This design was run with a modified .lib file in place of the original IHP SG13G2 PDK's. Gate delays, capacitances and power were changed (see the excerpt below), so these are not the results of the original IHP SG13G2. The PDK's .lef, .gds and wire RC files are unchanged.

File: src/rtl/branch_ctrl_if.sv
// Fetch/decode control-transfer bundle between the decode stage (master) and branch_ctrl (slave).
// Carries the D-stage transfer request, the fetch/decode PCs and the branch statistics.
interface branch_ctrl_if #(
    parameter int CNT_W = 16
);
    logic             stall;
    logic [2:0]       br_type;
    logic             jmp;
    logic             jr;
    logic             equal;
    logic             bgez;
    logic             bgtz;
    logic             blez;
    logic             bltz;
    logic [15:0]      imm16;
    logic [25:0]      instr_index;
    logic [31:0]      rs_val;

    logic [31:0]      pc_f;
    logic [31:0]      pc_d;
    logic [31:0]      pc8_d;
    logic             valid_d;
    logic             taken_d;
    logic             addr_err;
    logic [CNT_W-1:0] br_cnt;
    logic [CNT_W-1:0] taken_cnt;

    modport master (
        output stall, br_type, jmp, jr, equal, bgez, bgtz, blez, bltz,
               imm16, instr_index, rs_val,
        input  pc_f, pc_d, pc8_d, valid_d, taken_d, addr_err, br_cnt, taken_cnt
    );

    modport slave (
        input  stall, br_type, jmp, jr, equal, bgez, bgtz, blez, bltz,
               imm16, instr_index, rs_val,
        output pc_f, pc_d, pc8_d, valid_d, taken_d, addr_err, br_cnt, taken_cnt
    );
endinterface

File: src/rtl/branch_ctrl.sv
// Fetch PC sequencing with a single architectural delay slot: resolves D-stage branches and
// jumps, redirects fetch one cycle later, and keeps saturating branch statistics.
module branch_ctrl #(
    parameter logic [31:0] RESET_PC = 32'h0000_3000,
    parameter int          CNT_W    = 16
) (
    input  logic         clk,
    input  logic         reset,
    branch_ctrl_if.slave bus
);

    logic [31:0]      pc_f_q, pc_f_d;
    logic [31:0]      pc_d_q, pc_d_d;
    logic             valid_d_q, valid_d_d;
    logic             addr_err_q, addr_err_d;
    logic [CNT_W-1:0] br_cnt_q, br_cnt_d;
    logic [CNT_W-1:0] taken_cnt_q, taken_cnt_d;

    logic             is_br;
    logic             cond;
    logic             taken;
    logic [31:0]      br_target;
    logic [31:0]      jmp_target;
    logic [31:0]      jr_target;
    logic [31:0]      target;
    logic [31:0]      npc;
    logic             count_br;

    // Condition decode; br_type 0 and the reserved encoding 7 are not branches.
    always_comb begin
        is_br = 1'b1;
        cond  = 1'b0;
        case (bus.br_type)
            3'd1:    cond = bus.equal;
            3'd2:    cond = !bus.equal;
            3'd3:    cond = bus.bgez;
            3'd4:    cond = bus.bgtz;
            3'd5:    cond = bus.blez;
            3'd6:    cond = bus.bltz;
            default: is_br = 1'b0;
        endcase
    end

    always_comb begin
        br_target  = pc_d_q + 32'd4 + {{14{bus.imm16[15]}}, bus.imm16, 2'b00};
        jmp_target = {pc_d_q[31:28], bus.instr_index, 2'b00};
        jr_target  = {bus.rs_val[31:2], 2'b00};
        if (bus.jr) begin
            target = jr_target;
        end else if (bus.jmp) begin
            target = jmp_target;
        end else begin
            target = br_target;
        end
        taken    = valid_d_q & (bus.jr | bus.jmp | (is_br & cond));
        npc      = taken ? target : (pc_f_q + 32'd4);
        count_br = valid_d_q & is_br & !bus.jr & !bus.jmp;
    end

    // A stalled cycle freezes everything and drops the addr_err pulse.
    always_comb begin
        pc_f_d      = pc_f_q;
        pc_d_d      = pc_d_q;
        valid_d_d   = valid_d_q;
        br_cnt_d    = br_cnt_q;
        taken_cnt_d = taken_cnt_q;
        addr_err_d  = 1'b0;
        if (!bus.stall) begin
            pc_f_d     = npc;
            pc_d_d     = pc_f_q;
            valid_d_d  = 1'b1;
            addr_err_d = valid_d_q & bus.jr & (bus.rs_val[1:0] != 2'b00);
            if (count_br) begin
                if (br_cnt_q != {CNT_W{1'b1}}) begin
                    br_cnt_d = br_cnt_q + 1'b1;
                end
                if (cond && taken_cnt_q != {CNT_W{1'b1}}) begin
                    taken_cnt_d = taken_cnt_q + 1'b1;
                end
            end
        end
    end

    always_ff @(posedge clk) begin
        if (reset) begin
            pc_f_q      <= RESET_PC;
            pc_d_q      <= 32'd0;
            valid_d_q   <= 1'b0;
            addr_err_q  <= 1'b0;
            br_cnt_q    <= '0;
            taken_cnt_q <= '0;
        end else begin
            pc_f_q      <= pc_f_d;
            pc_d_q      <= pc_d_d;
            valid_d_q   <= valid_d_d;
            addr_err_q  <= addr_err_d;
            br_cnt_q    <= br_cnt_d;
            taken_cnt_q <= taken_cnt_d;
        end
    end

    assign bus.pc_f      = pc_f_q;
    assign bus.pc_d      = pc_d_q;
    assign bus.pc8_d     = pc_d_q + 32'd8;
    assign bus.valid_d   = valid_d_q;
    assign bus.taken_d   = taken;
    assign bus.addr_err  = addr_err_q;
    assign bus.br_cnt    = br_cnt_q;
    assign bus.taken_cnt = taken_cnt_q;

endmodule

File: src/flat_wrapper.sv
// flat-port wrapper written by rule: the top's interface ports become plain ports
module branch_ctrl_flat 
#(
    parameter logic [31:0] RESET_PC = 32'h0000_3000,
    parameter int          CNT_W    = 16
)
  (clk, reset, bus_stall, bus_br_type, bus_jmp, bus_jr, bus_equal, bus_bgez, bus_bgtz, bus_blez, bus_bltz, bus_imm16, bus_instr_index, bus_rs_val, bus_pc_f, bus_pc_d, bus_pc8_d, bus_valid_d, bus_taken_d, bus_addr_err, bus_br_cnt, bus_taken_cnt);
  branch_ctrl_if #(.CNT_W(CNT_W)) bus_i ();
  input  logic clk;
  input  logic reset;
  input wire logic [$bits(bus_i.stall)-1:0] bus_stall;
  input wire logic [$bits(bus_i.br_type)-1:0] bus_br_type;
  input wire logic [$bits(bus_i.jmp)-1:0] bus_jmp;
  input wire logic [$bits(bus_i.jr)-1:0] bus_jr;
  input wire logic [$bits(bus_i.equal)-1:0] bus_equal;
  input wire logic [$bits(bus_i.bgez)-1:0] bus_bgez;
  input wire logic [$bits(bus_i.bgtz)-1:0] bus_bgtz;
  input wire logic [$bits(bus_i.blez)-1:0] bus_blez;
  input wire logic [$bits(bus_i.bltz)-1:0] bus_bltz;
  input wire logic [$bits(bus_i.imm16)-1:0] bus_imm16;
  input wire logic [$bits(bus_i.instr_index)-1:0] bus_instr_index;
  input wire logic [$bits(bus_i.rs_val)-1:0] bus_rs_val;
  output wire logic [$bits(bus_i.pc_f)-1:0] bus_pc_f;
  output wire logic [$bits(bus_i.pc_d)-1:0] bus_pc_d;
  output wire logic [$bits(bus_i.pc8_d)-1:0] bus_pc8_d;
  output wire logic [$bits(bus_i.valid_d)-1:0] bus_valid_d;
  output wire logic [$bits(bus_i.taken_d)-1:0] bus_taken_d;
  output wire logic [$bits(bus_i.addr_err)-1:0] bus_addr_err;
  output wire logic [$bits(bus_i.br_cnt)-1:0] bus_br_cnt;
  output wire logic [$bits(bus_i.taken_cnt)-1:0] bus_taken_cnt;
  assign bus_i.stall = bus_stall;
  assign bus_i.br_type = bus_br_type;
  assign bus_i.jmp = bus_jmp;
  assign bus_i.jr = bus_jr;
  assign bus_i.equal = bus_equal;
  assign bus_i.bgez = bus_bgez;
  assign bus_i.bgtz = bus_bgtz;
  assign bus_i.blez = bus_blez;
  assign bus_i.bltz = bus_bltz;
  assign bus_i.imm16 = bus_imm16;
  assign bus_i.instr_index = bus_instr_index;
  assign bus_i.rs_val = bus_rs_val;
  assign bus_pc_f = bus_i.pc_f;
  assign bus_pc_d = bus_i.pc_d;
  assign bus_pc8_d = bus_i.pc8_d;
  assign bus_valid_d = bus_i.valid_d;
  assign bus_taken_d = bus_i.taken_d;
  assign bus_addr_err = bus_i.addr_err;
  assign bus_br_cnt = bus_i.br_cnt;
  assign bus_taken_cnt = bus_i.taken_cnt;
  branch_ctrl #(.RESET_PC(RESET_PC), .CNT_W(CNT_W)) u_core (.clk(clk), .reset(reset), .bus(bus_i));
endmodule
File: config.mk
export PLATFORM = ihp-sg13g2
export DESIGN_NAME = branch_ctrl_flat
export DESIGN_NICKNAME = d
export VERILOG_FILES = /design/src/rtl/branch_ctrl_if.sv /design/src/rtl/branch_ctrl.sv /design/src/flat_wrapper.sv
export SDC_FILE = /design/constraint.sdc
export NUM_CORES = 1
export LEC_CHECK = 0
export BUFFER_PORTS_ARGS = -buffer_cell sg13g2_buf_2
export CAP_MARGIN = 20
export CORE_MARGIN = 20
export CORE_UTILIZATION = 55
export DETAILED_ROUTE_END_ITERATION = 10
export LIB_FILES = /design/modified/sg13g2_stdcell_typ_1p20V_25C.lib
export PLACE_DENSITY = 0.81
export SLEW_MARGIN = 25
export SYNTH_ARGS = -nofsm -noshare
export SYNTH_HDL_FRONTEND = slang
export SYNTH_SLANG_ARGS = --single-unit
File: constraint.sdc
create_clock -name clk -period 4.4 [get_ports clk]
set_input_delay 0.22 -clock clk [delete_from_list [all_inputs] [get_ports clk]]
set_output_delay 0.22 -clock clk [all_outputs]
set_load 0.005 [all_outputs]
File: ihp-sg13g2_excerpts/config.mk
# Excerpt of ihp-sg13g2/config.mk
# The design's config.mk overrides what is set with ?=.
export DONT_USE_CELLS += \
sg13g2_lgcp_1 \
sg13g2_sighold \
sg13g2_slgcp_1 \
sg13g2_dfrbp_2
export CORE_MARGIN ?= 17.5
export PLACE_DENSITY ?= 0.65
export MIN_ROUTING_LAYER    ?= Metal2
export MAX_ROUTING_LAYER    ?= Metal5
File: ihp-sg13g2_excerpts/tech.lef
# Excerpt of ihp-sg13g2/lef/sg13g2_tech.lef
LAYER Metal2
  TYPE ROUTING ;
  DIRECTION VERTICAL ;
  PITCH 0.48 ;
  WIDTH 0.20 ;
END Metal2
LAYER Metal3
  TYPE ROUTING ;
  DIRECTION HORIZONTAL ;
  PITCH 0.42 ;
  WIDTH 0.20 ;
END Metal3
LAYER Metal4
  TYPE ROUTING ;
  DIRECTION VERTICAL ;
  PITCH 0.48 ;
  WIDTH 0.20 ;
END Metal4
LAYER Metal5
  TYPE ROUTING ;
  DIRECTION HORIZONTAL ;
  PITCH 0.42 ;
  WIDTH 0.20 ;
END Metal5
# Excerpt of ihp-sg13g2/lef/sg13g2_stdcell.lef
SITE CoreSite
  CLASS CORE ;
  SIZE 0.48 BY 3.78 ;
END CoreSite
File: ihp-sg13g2_excerpts/setRC.tcl
# Excerpt of ihp-sg13g2/setRC.tcl
# kohm/um and pF/um, for estimates until the routed wires are extracted.
set_layer_rc -layer Metal2 -resistance 2.53519E-03 -capacitance 1.69121E-04
set_layer_rc -layer Metal3 -resistance 1.54329E-03 -capacitance 1.82832E-04
set_layer_rc -layer Metal4 -resistance 6.31424E-04 -capacitance 1.66454E-04
set_layer_rc -layer Metal5 -resistance 6.84051E-04 -capacitance 8.57431E-05
set_wire_rc -signal -resistance 2.07259E-03 -capacitance 1.73072E-04
set_wire_rc -clock -resistance 2.48603E-03 -capacitance 1.44812E-04
File: ihp-sg13g2_excerpts/modified/cells.lib
/* modified .lib: these are not the original PDK's values */
/* An excerpt, not the whole library; the values are the modified ones that the flow read. Cells:
   for some kinds of gate, the type with the most instances after synthesis of run 1. It also covers
   part of the worst setup path after synthesis of run 1. Delay tables are given for some arcs of
   that path, cut to the rows and columns near its slews and loads. Where several tables fit an
   arc's edges, the slowest sets its delay; tables that set no delay on this path are left out. The
   other tables are samples, cut to their first index points. Other cells, attributes and tables are
   omitted. */
/* /design/modified/sg13g2_stdcell_typ_1p20V_25C.lib (modified) */
library (sg13g2_stdcell_typ_1p20V_25C) {
  delay_model : table_lookup;
  capacitive_load_unit (1,pf);
  leakage_power_unit : "1pW";
  time_unit : "1ns";
  voltage_unit : "1V";
  nom_voltage : 1.2;
  power_lut_template (POWER_7x7ds1) {
    variable_1 : input_transition_time;
    variable_2 : total_output_net_capacitance;
  }
  lu_table_template (TIMING_DELAY_7x7ds1) {
    variable_1 : input_net_transition;
    variable_2 : total_output_net_capacitance;
  }
  power_lut_template (passive_POWER_7x1ds1) {
    variable_1 : input_transition_time;
  }
  cell (sg13g2_a21oi_1) {
    area : 9.072;
    cell_leakage_power : 172.86;
    pin (Y) {
      direction : "output";
      function : "!((A1*A2)+B1)";
      timing () {
        related_pin : "A1";
        timing_sense : negative_unate;
        timing_type : combinational;
        cell_rise (TIMING_DELAY_7x7ds1) {
          index_1 ("0.0186, 0.0966");
          index_2 ("0.001, 0.0234");
          values ( \
            "0.0351826, 0.134027", \
            "0.0544859, 0.158371" \
          );
        }
      }
    }
    pin (A1) {
      direction : "input";
      capacitance : 0.00283308;
    }
    pin (A2) {
      direction : "input";
      capacitance : 0.00286652;
    }
    pin (B1) {
      direction : "input";
      capacitance : 0.00270559;
    }
  }
  cell (sg13g2_and2_1) {
    area : 9.072;
    cell_leakage_power : 251.826;
    pin (X) {
      direction : "output";
      function : "(A*B)";
    }
    pin (A) {
      direction : "input";
      capacitance : 0.00236458;
    }
    pin (B) {
      direction : "input";
      capacitance : 0.00235859;
    }
  }
  cell (sg13g2_and4_1) {
    area : 14.5152;
    pin (X) {
      direction : "output";
      function : "(A*B*C*D)";
      timing () {
        related_pin : "C";
        timing_sense : positive_unate;
        timing_type : combinational;
        cell_rise (TIMING_DELAY_7x7ds1) {
          index_1 ("0.0186, 0.0966");
          index_2 ("0.001, 0.0234, 0.039");
          values ( \
            "0.13025, 0.210136, 0.253452", \
            "0.157426, 0.237589, 0.281211" \
          );
        }
      }
    }
    pin (A) {
      direction : "input";
      capacitance : 0.00220389;
    }
    pin (B) {
      direction : "input";
      capacitance : 0.00232108;
    }
    pin (C) {
      direction : "input";
      capacitance : 0.00231681;
    }
    pin (D) {
      direction : "input";
      capacitance : 0.00232421;
    }
  }
  cell (sg13g2_buf_1) {
    area : 7.2576;
    cell_leakage_power : 220.634;
    pin (X) {
      direction : "output";
      function : "A";
    }
    pin (A) {
      direction : "input";
      capacitance : 0.00176544;
    }
  }
  cell (sg13g2_buf_8) {
    area : 23.5872;
    pin (X) {
      direction : "output";
      function : "A";
      timing () {
        related_pin : "A";
        timing_sense : positive_unate;
        timing_type : combinational;
        cell_rise (TIMING_DELAY_7x7ds1) {
          index_1 ("0.0186, 0.0966, 0.174");
          index_2 ("0.001, 0.1872");
          values ( \
            "0.0798947, 0.184057", \
            "0.13396, 0.239804", \
            "0.169135, 0.277786" \
          );
        }
      }
    }
    pin (A) {
      direction : "input";
      capacitance : 0.00668131;
    }
  }
  cell (sg13g2_dfrbpq_1) {
    area : 48.9888;
    cell_leakage_power : 551.357;
    pin (Q) {
      direction : "output";
      function : "IQ";
      timing () {
        related_pin : "CLK";
        timing_sense : non_unate;
        timing_type : rising_edge;
        cell_rise (TIMING_DELAY_7x7ds1) {
          index_1 ("0.0186, 0.0966");
          index_2 ("0.001, 0.0234");
          values ( \
            "0.117234, 0.166167", \
            "0.145412, 0.194776" \
          );
        }
      }
    }
    pin (CLK) {
      direction : "input";
      capacitance : 0.00232653;
      internal_power () {
        rise_power (passive_POWER_7x1ds1) {
          index_1 ("0.0186, 0.0966, 0.174");
          values ( \
            "0.00740136, 0.00714254, 0.00716022" \
          );
        }
      }
    }
    pin (D) {
      direction : "input";
      capacitance : 0.00119248;
    }
    pin (RESET_B) {
      direction : "input";
      capacitance : 0.00427279;
    }
    ff (IQ,IQN) {
      clear : "RESET_B'";
      clocked_on : "CLK";
      next_state : "D";
    }
  }
  cell (sg13g2_inv_1) {
    area : 5.4432;
    cell_leakage_power : 68.0435;
    pin (Y) {
      direction : "output";
      function : "!(A)";
      timing () {
        related_pin : "A";
        timing_sense : negative_unate;
        timing_type : combinational;
        cell_rise (TIMING_DELAY_7x7ds1) {
          index_1 ("0.0186, 0.0966, 0.174");
          index_2 ("0.001, 0.0234");
          values ( \
            "0.0180969, 0.0747093", \
            "0.0350534, 0.112094", \
            "0.0435242, 0.141706" \
          );
        }
      }
    }
    pin (A) {
      direction : "input";
      capacitance : 0.0028101;
    }
  }
  cell (sg13g2_mux2_1) {
    area : 18.144;
    cell_leakage_power : 258.656;
    pin (X) {
      direction : "output";
      function : "(!S*A0)+(S*A1)";
      timing () {
        related_pin : "A0";
        timing_sense : positive_unate;
        timing_type : combinational;
        cell_rise (TIMING_DELAY_7x7ds1) {
          index_1 ("0.0186, 0.0966");
          index_2 ("0.001, 0.0234, 0.039");
          values ( \
            "0.0909821, 0.172309, 0.223429", \
            "0.13188, 0.213591, 0.264821" \
          );
        }
      }
    }
    pin (A0) {
      direction : "input";
      capacitance : 0.00297519;
    }
    pin (A1) {
      direction : "input";
      capacitance : 0.00308653;
    }
    pin (S) {
      direction : "input";
      capacitance : 0.00540383;
    }
  }
  cell (sg13g2_nand2_1) {
    area : 7.2576;
    cell_leakage_power : 89.3702;
    pin (Y) {
      direction : "output";
      function : "!(A*B)";
      internal_power () {
        related_pin : "B";
        rise_power (POWER_7x7ds1) {
          index_1 ("0.0186, 0.0966, 0.174");
          index_2 ("0.001, 0.0234, 0.039");
          values ( \
            "0.00184142, 0.0019807, 0.0019574", \
            "0.00169741, 0.0018522, 0.0018571", \
            "0.00180724, 0.00179398, 0.00182901" \
          );
        }
      }
    }
    pin (A) {
      direction : "input";
      capacitance : 0.00294365;
    }
    pin (B) {
      direction : "input";
      capacitance : 0.00303768;
    }
  }
  cell (sg13g2_nand3_1) {
    area : 9.072;
    pin (Y) {
      direction : "output";
      function : "!(A*B*C)";
      timing () {
        related_pin : "C";
        timing_sense : negative_unate;
        timing_type : combinational;
        cell_fall (TIMING_DELAY_7x7ds1) {
          index_1 ("0.0186, 0.0966, 0.174");
          index_2 ("0.001, 0.0234");
          values ( \
            "0.0657238, 0.22139", \
            "0.0953268, 0.257327", \
            "0.114872, 0.28771" \
          );
        }
      }
    }
    pin (A) {
      direction : "input";
      capacitance : 0.00293737;
    }
    pin (B) {
      direction : "input";
      capacitance : 0.00306968;
    }
    pin (C) {
      direction : "input";
      capacitance : 0.00303875;
    }
  }
  cell (sg13g2_nor2_1) {
    area : 7.2576;
    cell_leakage_power : 100.337;
    pin (Y) {
      direction : "output";
      function : "!(A+B)";
    }
    pin (A) {
      direction : "input";
      capacitance : 0.00234132;
    }
    pin (B) {
      direction : "input";
      capacitance : 0.00224768;
    }
  }
  cell (sg13g2_nor3_2) {
    area : 16.3296;
    pin (Y) {
      direction : "output";
      function : "!(A+B+C)";
      timing () {
        related_pin : "A";
        timing_sense : negative_unate;
        timing_type : combinational;
        cell_rise (TIMING_DELAY_7x7ds1) {
          index_1 ("0.174, 0.3294");
          index_2 ("0.001, 0.0468");
          values ( \
            "0.142708, 0.42069", \
            "0.167093, 0.471644" \
          );
        }
      }
    }
    pin (A) {
      direction : "input";
      capacitance : 0.00443496;
    }
    pin (B) {
      direction : "input";
      capacitance : 0.00442889;
    }
    pin (C) {
      direction : "input";
      capacitance : 0.00429032;
    }
  }
  cell (sg13g2_o21ai_1) {
    area : 9.072;
    cell_leakage_power : 193.759;
    pin (Y) {
      direction : "output";
      function : "!((A1+A2)*B1)";
      timing () {
        related_pin : "A1";
        timing_sense : negative_unate;
        timing_type : combinational;
        cell_rise (TIMING_DELAY_7x7ds1) {
          index_1 ("0.0186, 0.0966, 0.174");
          index_2 ("0.001, 0.0234");
          values ( \
            "0.0574837, 0.192319", \
            "0.0819995, 0.220188", \
            "0.0979402, 0.244038" \
          );
        }
      }
      internal_power () {
        related_pin : "B1";
        rise_power (POWER_7x7ds1) {
          index_1 ("0.0186, 0.0966, 0.174");
          index_2 ("0.001, 0.0234, 0.039");
          values ( \
            "0.00148448, 0.00193465, 0.00192797", \
            "0.00135005, 0.00172776, 0.00176192", \
            "0.00148002, 0.00160096, 0.00172048" \
          );
        }
      }
    }
    pin (A1) {
      direction : "input";
      capacitance : 0.00293325;
    }
    pin (A2) {
      direction : "input";
      capacitance : 0.00290632;
    }
    pin (B1) {
      direction : "input";
      capacitance : 0.00279238;
    }
  }
  cell (sg13g2_or2_1) {
    area : 9.072;
    cell_leakage_power : 205.662;
    pin (X) {
      direction : "output";
      function : "(A+B)";
      timing () {
        related_pin : "A";
        timing_sense : positive_unate;
        timing_type : combinational;
        cell_rise (TIMING_DELAY_7x7ds1) {
          index_1 ("0.0186, 0.0966");
          index_2 ("0.001, 0.0234");
          values ( \
            "0.0546757, 0.118671", \
            "0.0907245, 0.155227" \
          );
        }
      }
    }
    pin (A) {
      direction : "input";
      capacitance : 0.00202437;
    }
    pin (B) {
      direction : "input";
      capacitance : 0.00188364;
    }
  }
  cell (sg13g2_tiehi) {
    area : 7.2576;
    cell_leakage_power : 90.5831;
    pin (L_HI) {
      direction : "output";
      function : "1";
    }
  }
  cell (sg13g2_xnor2_1) {
    area : 14.5152;
    cell_leakage_power : 192.819;
    pin (Y) {
      direction : "output";
      function : "!(A^B)";
      timing () {
        related_pin : "B";
        timing_sense : positive_unate;
        timing_type : combinational;
        when : "A";
        cell_fall (TIMING_DELAY_7x7ds1) {
          index_1 ("0.0186, 0.0966");
          index_2 ("0.001, 0.0234, 0.039");
          values ( \
            "0.0676235, 0.153399, 0.213203", \
            "0.0977205, 0.185764, 0.245775" \
          );
        }
      }
    }
    pin (A) {
      direction : "input";
      capacitance : 0.00432878;
    }
    pin (B) {
      direction : "input";
      capacitance : 0.003918;
    }
  }
}
The following results are with the modified .lib, not the original.
======== Use of the excerpt's cells after synthesis of run 1 ========
instances and area
  cell type         count  area of all instances (um2)
  nand2_1           165    1,197.5
  nor2_1            109    791.1
  dfrbpq_1          98     4,800.9
  o21ai_1           97     880.0
  buf_1             95     689.5
  a21oi_1           94     852.8
  nand3_1           65     589.7
  xnor2_1           59     856.4
  inv_1             51     277.6
  and2_1            21     190.5
  or2_1             15     136.1
  mux2_1            14     254.0
  buf_8             7      165.1
  and4_1            6      87.1
  nor3_2            4      65.3
  tiehi             1      7.3
  other types (19)  280    3,243.7
  total             1,181  15,084.5

======== Cell delays on the worst setup path before layout of run 1 ========
Ideal clock, no wire load.
launch
  path type ............................... reg2out
  launch clock arrival .................... 0.0000 ns
arc by arc
  cell type  arc       edges         input transition (ns)  load (pF)  cell delay (ns)
  dfrbpq_1   CLK -> Q  rise -> rise  0.0000                 0.0118     0.1340
  buf_8      A -> X    rise -> rise  0.0439                 0.0287     0.1130
  and4_1     C -> X    rise -> rise  0.0413                 0.0068     0.1588
  buf_8      A -> X    rise -> rise  0.0513                 0.0135     0.1096
  nand4_1    D -> Y    rise -> fall  0.0314                 0.0129     0.2097
  nor3_2     A -> Y    fall -> rise  0.2064                 0.0096     0.2008
  and3_1     C -> X    rise -> rise  0.1404                 0.0068     0.1571
  buf_8      A -> X    rise -> rise  0.0459                 0.0128     0.1054
  and2_1     B -> X    rise -> rise  0.0305                 0.0068     0.0897
  buf_8      A -> X    rise -> rise  0.0403                 0.0127     0.1015
  and4_2     D -> X    rise -> rise  0.0301                 0.0132     0.1907
  nand2_2    B -> Y    rise -> fall  0.0624                 0.0102     0.0788
  nor3_2     C -> Y    fall -> rise  0.0602                 0.0103     0.1321
  nand3_1    C -> Y    rise -> fall  0.1417                 0.0039     0.1285
  xnor2_1    B -> Y    fall -> fall  0.0828                 0.0050     0.1081
at the end point
  arrival ................................. 2.0180 ns
  required time ........................... 4.1800 ns
  slack ................................... 2.1620 ns

The following results are with the modified .lib, not the original.
==> results of run 1 <==
-- power groups by stage --
stage	Clock, W	Combinational, W	Sequential (W)
after floorplan	0	0.000165	0.000843
after global placement	0	0.000241	0.000856
after detailed placement	0	0.000245	0.000857
after CTS	0.000558	0.000247	0.000846
after global routing	0.000591	0.000282	0.000848
final	0.000552	0.000253	0.000846
-- sequential cells by signal (all words and copies together) (netlist names) --
signal / count
u_core.bus.pc_d: 32
u_core.bus.pc_f: 32
u_core.bus.br_cnt: 16
u_core.bus.taken_cnt: 16
u_core.bus.addr_err: 1
u_core.bus.valid_d: 1
-- cell usage in the layout (no fill, tap or decap), types with 16 or more instances in the layout --
cell type  count
buf_2        217
nand2_1      165
nor2_1       109
dfrbpq_1      98
tiehi         98
o21ai_1       97
a21oi_1       94
buf_1         87
nand3_1       65
inv_1         65
xnor2_1       59
nor3_1        51
xor2_1        38
nand2b_1      28
a21o_1        25
nand4_1       23
and2_1        21
a221oi_1      19
nor4_1        18
buf_16        16
-- final cells by class --
type / count / area [um^2]
repair buffers: 306 / 2630
clock inverters: 14 / 76.2
flip-flops and latches: 98 / 4800
multi-input cells: 908 / 8930
tie cells: 98 / 711
fillers: 1431 / 8660
inverters: 51 / 278
clock buffers: 17 / 749
-- per-stage QoR --
| stage | area, um^2 | hold slack [ns] | worst slack, ns | power, W | utilization |
|---|---|---|---|---|---|
| finish | 18200 | 0.0510 | 1.37 | 0.00165 | 0.677 |
| global route | 18200 | 0.0387 | 1.16 | 0.00172 | 0.677 |
| floorplan | 15800 | 0.218 | 2.16 | 0.00101 | - |
| global placement | 17300 | 0.224 | 1.94 | 0.00110 | 0.645 |
| CTS | 18100 | 0.00531 | 1.34 | 0.00165 | 0.676 |
| detailed placement | 17300 | 0.226 | 1.83 | 0.00110 | 0.645 |
-- final timing paths --
path,from,to,cells after the start
setup / recovery,u_core.bus.pc_d[6],bus_pc8_d[31],11
hold / removal,bus_rs_val[26],u_core.bus.pc_f[26],3
setup reg to reg,u_core.bus.pc_d[13],u_core.bus.pc_f[31],12
hold reg to reg,u_core.bus.pc_d[14],u_core.bus.pc_d[14],2
-- routing by layer --
metal / share of wire / GRT usage
Metal5: 0.00031 / 0
Metal4: 0.039 / 0.00202
Metal3: 0.44 / 0.189
Metal2: 0.52 / 0.301
-- worst reg2reg max path, stage by stage (launching register included) --
cell and delay, ns:
dfrbpq_1 0.17, buf_1 0.24, xnor2_1 0.18, nor3_1 0.21, a22oi_1 0.10, o21ai_1 0.25, buf_1 0.25, nor2_1 0.09
a221oi_1 0.22, a22oi_1 0.13, nor4_1 0.30, or3_1 0.15, nand3_1 0.09
-- timing repair --
| action | in CTS | in global routing |
|---|---|---|
| hold buffers | 0 | 2 |
| endpoints found under the hold margin | 0 | 1 |
| setup buffers | 0 | 0 |
-- kinds of logic (layout without fill, tap and decap cells) --
| family | after synthesis | after routing | synth area share |
|---|---|---|---|
| AND/OR/NAND/NOR | 550 | 550 | 0.319 |
| AO/OA/AOI/OAI | 247 | 247 | 0.163 |
| buffers and inverters | 174 | 388 | 0.0891 |
| flip-flops | 98 | 98 | 0.318 |
| XOR/XNOR | 97 | 97 | 0.0933 |
| multiplexers | 14 | 14 | 0.0168 |
| other | 1 | 98 | 0.000481 |
==> results.json, run 1 <==
{
  "wl_metal2_um": 20100,
  "clk_pin_slew_worst_paths_ns": 0.05,
  "cts-resized-gates": 0,
  "timing.final.crit_share": 0.688,
  "clkPwrFrac": 0.334,
  "nWellTaps": 0,
  "synth_area_leaders": "dfrbpq_1, nand2_1, o21ai_1",
  "p_leak_nw": 957,
  "cts-root-buf": "buf_8",
  "p_per_area_nw_per_um2": 90.8,
  "gr-usage-all-layers": 0.120,
  "ir_drop_mv": 3.73,
  "initialDrtViolationCount": 543,
  "n_antenna_cell": 0,
  "avgSynthCellArea_um2": 12.8,
  "cp_common_cell": "nor3_2",
  "antenna_found_initial": 0,
  "crit_fanout": 8,
  "yosysWarnings": 1,
  "synthFlopType": "dfrbpq_1",
  "drive_above_1_share": 0.164,
  "criticalPathCategory": "reg -> out",
  "dr_wl_metal4_um": 1510,
  "p_sw_frac": 0.266,
  "setup_viol": 0,
  "initial_utilization": 0.562,
  "hold_viol": 0,
  "die_w_um": 206,
  "drt_pre_antenna_iters": 4,
  "via_count": 8881,
  "cts_sinks": 98,
  "h-tree-depth": 4,
  "dp.cells": 1459,
  "netlist_area_um2": 15100,
  "finalNonFillerCells": 1492,
  "ios": 218,
  "pwr-share-seq": 0.513,
  "slowest_stage": "nand4_1",
  "switchingPower_w": 0.000440,
  "synth_top_cell_area_share": 0.318,
  "required_ns": 4.18,
  "place_hpwl_um": 32000,
  "dieArea_um2": 42300,
  "worstSetupEndpointType": "primary output",
  "critPathMaxStageDelay_ns": 0.36,
  "cts_buffers": 17,
  "path_cells": "and4_1, nand4_1, nor3_2, and3_1, and2_1, and4_2, nand2_2, nor3_2, nand3_1, xnor2_1, buf_2",
  "combPwrFrac": 0.153,
  "startpoint_type": "flip-flop",
  "vias_per_cell": 5.95,
  "synth-seq-area-share": 0.318,
  "max-slew-margin-rel": 0.835,
  "yosysMostFrequentCell": "nand2_1",
  "skew_ns": 0.00555,
  "tightest_slew_ns": 0.415,
  "critPathBufInv": 1,
  "drv_fanout": 1,
  "yosysUniqueCellTypes": 35,
  "fmax_ghz": 0.330,
  "final_net_count": 1567,
  "cp_top_family": "simple AND/OR/NAND/NOR gates",
  "status": "complete, but fails checks",
  "synthTopCellsByCount": "nand2_1, nor2_1, dfrbpq_1, o21ai_1, buf_1",
  "slew_violations": 0,
  "clk_latency_ns": 0.40,
  "place_congestion": 0.570,
  "cp.arrival_ns": 2.81,
  "fp.dieH_um": 206,
  "wl_per_cell_um": 26.1,
  "tns_ns": 0,
  "drc": 0,
  "reg2reg_setup_slack_ns": 1.92,
  "first_global_vias": 8600,
  "rsz0062_at_grt": "no",
  "ys_seq_elements": 98,
  "syn_to_final_growth_pct": 20.5,
  "fin_crit_ns": 3.03,
  "ant_nets": 0,
  "wl_metal3_um": 17300,
  "hold_class": "in -> reg",
  "cts_tree": "built",
  "fp.coreArea_um2": 26800,
  "port_buffers": 217,
  "synth_top_area_cell": "dfrbpq_1",
  "violations": "max-fanout violations",
  "grt_pass1_wl_um": 58600,
  "max_cap_violations": 0,
  "grt_max_degree": 17,
  "rows": 43,
  "routed_wl_um": 39000,
  "syn_inst": 1181,
  "cts_buffer_depth": 2,
  "p_int_w": 0.00121,
  "grt_overflow_total": 0
}
Power figures use the tool's default switching activity.
==> run 2, diff against run 1 <==
Settings changed: ABC_AREA set to 1, PLACE_DENSITY 0.81 to 0.83.
Clock period 4.4 ns to 2.9 ns, I/O delays scaled along.
The following results are with the modified .lib, not the original.
==> run 2 against run 1 <==
Effect of this change: the run ends with max-fanout violations, negative setup slack unresolved; utilization increased by 9.5 points; routed wire length decreased by 2.6%; non-clock buffer count increased by 121; largest power group unchanged; highest routed layer unchanged.
==> results.json, run 2 <==
{
  "status": "complete, but fails checks",
  "violations": "max-fanout violations, negative setup slack",
  "fmax_ghz": 0.306,
  "grt_use_metal3": 0.187,
  "nWellTaps": 0,
  "netlist_area_um2": 13400,
  "synth_area_leaders": "dfrbpq_1, a21oi_1, inv_1",
  "cp_top_family": "simple AND/OR/NAND/NOR gates",
  "combPwrFrac": 0.184,
  "dieArea_um2": 38400,
  "ir_drop_mv": 4.14,
  "whs_ns": 0.0265,
  "grtUsagemetal4": 0.0124,
  "cts_buffers": 17,
  "slew_violations": 0,
  "critPathBufInv": 1,
  "worstSetupEndpointType": "primary output",
  "cts-root-buf": "buf_8",
  "timing.final.crit_share": 1.13,
  "placed_area_um2": 16200,
  "clk_pin_slew_worst_paths_ns": 0.05,
  "place_hpwl_um": 26800,
  "startpoint_type": "flip-flop",
  "grt_overflow_total": 0,
  "fp.dieH_um": 196,
  "wl_metal2_um": 19600,
  "initial_utilization": 0.570,
  "max-slew-margin-rel": 0.854,
  "p_sw_frac": 0.287,
  "ys_seq_elements": 98,
  "layout_common_cells": "buf_2, inv_1, buf_1",
  "synthFlopType": "dfrbpq_1",
  "cts_tree": "built",
  "grtUsagemetal2": 0.354,
  "h-tree-depth": 4,
  "yosysUniqueCellTypes": 30,
  "fillers": 1020,
  "via_count": 9080,
  "cp.arrival_ns": 3.12,
  "tns_ns": -2.24,
  "required_ns": 2.76,
  "n_antenna_cell": 0,
  "rows": 40,
  "syn_to_final_growth_pct": 35.6,
  "worst_slack_ns": -0.368,
  "clkPwrFrac": 0.320,
  "cts_sinks": 98,
  "fin_crit_ns": 3.27,
  "max_cap_violations": 0,
  "avgSynthCellArea_um2": 12.5,
  "wl_metal3_um": 15200,
  "final_core_util": 0.772,
  "drt_pre_antenna_iters": 5,
  "p_int_w": 0.00188,
  "fp.coreArea_um2": 23500,
  "gr-usage-all-layers": 0.133,
  "place_congestion": 0.576,
  "die_w_um": 196,
  "finalNonFillerCells": 1571,
  "yosysMostFrequentCell": "inv_1",
  "grt_max_degree": 17,
  "first_global_vias": 8884,
  "pwr-share-seq": 0.497,
  "clk_latency_ns": 0.41,
  "tightest_slew_ns": 0.367,
  "synth_top_cell_area_share": 0.358,
  "wl_per_cell_um": 24.2,
  "routed_wl_um": 38000,
  "criticalPathCategory": "reg -> out",
  "final_common_cell": "buf_2",
  "cts_buffer_depth": 2,
  "switchingPower_w": 0.000757,
  "drv_fanout": 1,
  "skew_ns": 0.00507,
  "final_net_count": 1646,
  "critPathMaxStageDelay_ns": 0.18,
  "port_buffers": 217,
  "syn_inst": 1075,
  "p_leak_nw": 707,
  "rsz0062_at_grt": "yes",
  "hold_viol": 0,
  "vias_per_cell": 5.78,
  "ios": 218,
  "p_per_area_nw_per_um2": 145,
  "ant_nets": 0,
  "dp.cells": 1417,
  "yosysWarnings": 1,
  "synth_top_area_cell": "dfrbpq_1",
  "synth-seq-area-share": 0.358,
  "top_usage_layer": "Metal2",
  "slowest_stage": "nor3_2",
  "cp_common_cell": "nand2_2",
  "antenna_found_initial": 0,
  "setup_viol": 14,
  "crit_fanout": 2,
  "dr_wl_metal4_um": 3020,
  "grt_pass1_wl_um": 59900,
  "fin_area_um2": 18200,
  "initialDrtViolationCount": 822,
  "synthTopCellsByCount": "inv_1, a21oi_1, nor2_1, o21ai_1, dfrbpq_1",
  "drive_above_1_share": 0.190,
  "drc": 0,
  "hold_class": "in -> reg"
}
[run 2: cell types whose count changed in the layout (fill, tap and decap cells not counted), moves of 20 or more]
cell / before / now
nand2_1: 165 / 67
nor3_1: 51 / 25
buf_1: 87 / 188
nand2_2: 1 / 21
nand3_1: 65 / 21
nor2_2: 1 / 22
a21oi_1: 94 / 174
xor2_1: 38 / 16
inv_1: 65 / 199
[run 2: layer usage]
layer,part of all wire,up-vias
Metal1,-,4477
Metal2,0.52,4082
Metal3,0.40,508
Metal4,0.079,13
Metal5,0.0025,-
[run 2: kinds of logic after synthesis]
kind of cell	count (synthesis)	share of synthesized area
compound gates	339	0.249
xor+xnor	75	0.0813
buf+inv	248	0.114
flops	98	0.358
other cells	1	0.000542
simple gates	314	0.196
[run 2: through the flow]
step | total power [W] | worst slack (ns)
2_1_floorplan | 0.00160 | 0.00927
3_3_place_gp | 0.00175 | -0.0103
3_5_place_dp | 0.00177 | -0.135
4_1_cts | 0.00261 | -0.310
5_1_grt | 0.00277 | -0.597
6_report | 0.00264 | -0.368
[run 2: timing repair]
action | 4_1_cts | 5_1_grt
setup buffers | 144 | 28
hold buffers | 13 | 0
setup endpoints to repair | 12 | 36
hold endpoints to repair | 14 | 0
pin swaps | 23 | 26
resized for setup | 17 | 15
[run 2: power by group through the flow]
stage                     combinational (W)  clock [W]  sequential, W
after floorplan                    0.000283          0        0.00131
after global placement             0.000434          0        0.00132
after detailed placement           0.000445          0        0.00132
after CTS                          0.000456   0.000849        0.00131
after global routing               0.000545   0.000907        0.00132
final                              0.000485   0.000845        0.00131
[run 2: worst reg2reg max path, delay by kind of cell (launching register included)]
family                 cells  stage delay [ns]
and+or+nand+nor           22             2.22
buffers and inverters      3             0.31
AOI/OAI and AO/OA          3             0.21
DFF                        1             0.15
[run 2: path summary, 6_finish.rpt]
kind                                  from                        to  slack (ns)  depth (start not counted)
setup / recovery        u_core.bus.pc_d[3]             bus_pc8_d[31]       -0.37                         25
hold / removal         bus_instr_index[23]       u_core.bus.pc_f[25]        0.03                          4
setup reg to reg        u_core.bus.pc_f[2]       u_core.bus.pc_f[28]       -0.10                         28
hold reg to reg   u_core.bus.taken_cnt[15]  u_core.bus.taken_cnt[15]        0.24                          2
[run 2: area by class of cell]
class                      instances  area (um^2)  area share
timing repair buffer             427         3670       0.202
sequential                        98         4810       0.265
clock inverter                    14         76.2     0.00420
multi-input combinational        728         7110       0.392
tie                               98          711      0.0392
clock buffer                      17          749      0.0413
inverter                         189         1040      0.0570
==> run 3, diff against run 2 <==
Settings changed: CTS_BUF_LIST set to sg13g2_buf_2, SKIP_CTS_REPAIR_TIMING set to 1.
The following results are with the modified .lib, not the original.
==> run 3 against run 2 <==
Effect of this change: the run still ends with max-fanout violations, negative setup slack unresolved; total power fell by 19%; worst hold slack gained 0.052 ns; critical path type unchanged; routed wire length fell by 9.6%; global-route usage shrank 2.3 points; flip-flop and latch count did not move.
==> results.json, run 3 (synthesis results as in run 2) <==
{
  "status": "complete, but fails checks",
  "violations": "max-fanout violations, negative setup slack",
  "cts_buffer_depth": 2,
  "grt_pass1_wl_um": 50100,
  "grt_max_degree": 17,
  "place_congestion": 0.576,
  "cts-root-buf": "buf_2",
  "via_count": 8485,
  "slowest_stage": "nor3_2",
  "required_ns": 2.76,
  "drive_above_1_share": 0.190,
  "dp.cells": 1417,
  "p_leak_nw": 723,
  "port_buffers": 217,
  "timing.final.crit_share": 1.17,
  "criticalPathCategory": "reg -> out",
  "cts_tree": "built",
  "worstSetupEndpointType": "primary output",
  "finalNonFillerCells": 1535,
  "fp.dieH_um": 196,
  "p_per_area_nw_per_um2": 121,
  "routed_wl_um": 34300,
  "syn_to_final_growth_pct": 31.9,
  "vias_per_cell": 5.53,
  "place_hpwl_um": 26800,
  "hold_class": "in -> reg",
  "fin_crit_ns": 3.40,
  "max_cap_violations": 0,
  "initial_utilization": 0.570,
  "worst_slack_ns": -0.503,
  "skew_ns": 0.0215,
  "slew_violations": 0,
  "cts_buffers": 17,
  "ant_nets": 0,
  "critPathBufInv": 1,
  "grt_overflow_total": 0,
  "initialDrtViolationCount": 680,
  "fmax_ghz": 0.294,
  "rsz0062_at_grt": "yes",
  "dieArea_um2": 38400,
  "die_w_um": 196,
  "critPathMaxStageDelay_ns": 0.20,
  "max-slew-margin-rel": 0.854,
  "fp.coreArea_um2": 23500,
  "drc": 0,
  "wl_metal2_um": 18000,
  "first_global_vias": 7752,
  "drv_fanout": 1,
  "crit_fanout": 2,
  "rows": 40,
  "n_antenna_cell": 0,
  "tns_ns": -3.16,
  "antenna_found_initial": 0,
  "dpl_worst_slack_ns": -0.135,
  "drt_pre_antenna_iters": 5,
  "h-tree-depth": 4,
  "ios": 218,
  "hold_viol": 0,
  "tightest_slew_ns": 0.367,
  "final_net_count": 1610,
  "final_common_cell": "buf_2",
  "highest_layer": "Metal5",
  "clk_latency_ns": 0.52,
  "cp_top_family": "simple AND/OR/NAND/NOR gates",
  "ir_drop_mv": 3.14,
  "layout_common_cells": "buf_2, inv_1, a21oi_1",
  "clk_pin_slew_worst_paths_ns": 0.11,
  "startpoint_type": "flip-flop",
  "cp.arrival_ns": 3.26,
  "gr-usage-all-layers": 0.110,
  "cp_common_cell": "nand2_2",
  "wl_per_cell_um": 22.4,
  "cts_sinks": 98,
  "nWellTaps": 0,
  "wl_metal3_um": 14000,
  "setup_viol": 13,
  "dr_wl_metal4_um": 2250
}
-- run 3: cell count changes in the layout (fill, tap and decap cells not counted) --
cell,change
buf_1,-75
dfrbpq_2,+1
dlygate4sd3_1,+46
dfrbpq_1,-1
buf_8,-4
a21oi_2,+1
nor2_2,-3
buf_16,-16
buf_2,+13
nor2_1,+3
a21oi_1,-1
-- run 3: routing by layer --
metal / vias to the layer above / GRT usage
Metal2: 3735 / 0.287
Metal3: 339 / 0.166
Metal4: 6 / 0.00252
Metal5: - / 0
Metal1: 4405 / -
-- run 3: area by class of cell --
type,count,area [um^2]
Multi-Input combinational cell,728,7110
Fill cell,1088,5850
Sequential cell,98,4810
Timing Repair Buffer,391,3770
Inverter,189,1040
Tie cell,98,711
Clock buffer,17,154
Clock inverter,14,76.2
-- run 3: report_power, final --
part	total (W)	internal (W)	switching (W)
combinational	0.000495	0.000178	0.000317
clock	0.000354	0.0000739	0.000280
sequential	0.00129	0.00125	0.0000429
total	0.00214	0.00150	0.000640
-- run 3: metrics by stage --
step           hold slack [ns]  instance area [um^2]  power (W)  utilization
5_1_grt                 0.0175                 17700    0.00227        0.751
6_report                0.0787                 17700    0.00214        0.751
2_1_floorplan            0.215                 14100    0.00160            -
4_1_cts                 -0.200                 16400    0.00210        0.699
3_3_place_gp             0.226                 16200    0.00175        0.689
3_5_place_dp             0.228                 16200    0.00177        0.689
-- run 3: worst reg2reg max path, stage delays in order (launching register included) --
cell and delay [ns]:
dfrbpq_1 0.17, nand2_2 0.07, nor2_2 0.12, nand2_2 0.09
nor2_2 0.11, nand2_2 0.08, nor2_2 0.11, nand2_2 0.07
nor2_2 0.10, nand2_2 0.09, nor2_2 0.11, nand2_2 0.07
nor2_2 0.10, nand2_2 0.08, nor2_2 0.09, nand3_1 0.15
nor2_2 0.13, nand2_2 0.08, nor2_2 0.12, nand3_1 0.16
nor2_2 0.14, nand3_1 0.18, nor2_2 0.15, nand2_2 0.10
nor2_2 0.10, xnor2_1 0.10, a21oi_2 0.06, a21oi_2 0.05
-- run 3: final timing paths --
check	depth (start not counted)	slack [ns]	startpoint	to
max	25	-0.50	u_core.bus.pc_d[4]	bus_pc8_d[31]
min	6	0.08	bus_jmp	u_core.bus.pc_f[1]
max reg2reg	27	-0.17	u_core.bus.pc_f[2]	u_core.bus.pc_f[30]
min reg2reg	2	0.25	u_core.bus.taken_cnt[15]	u_core.bus.taken_cnt[15]
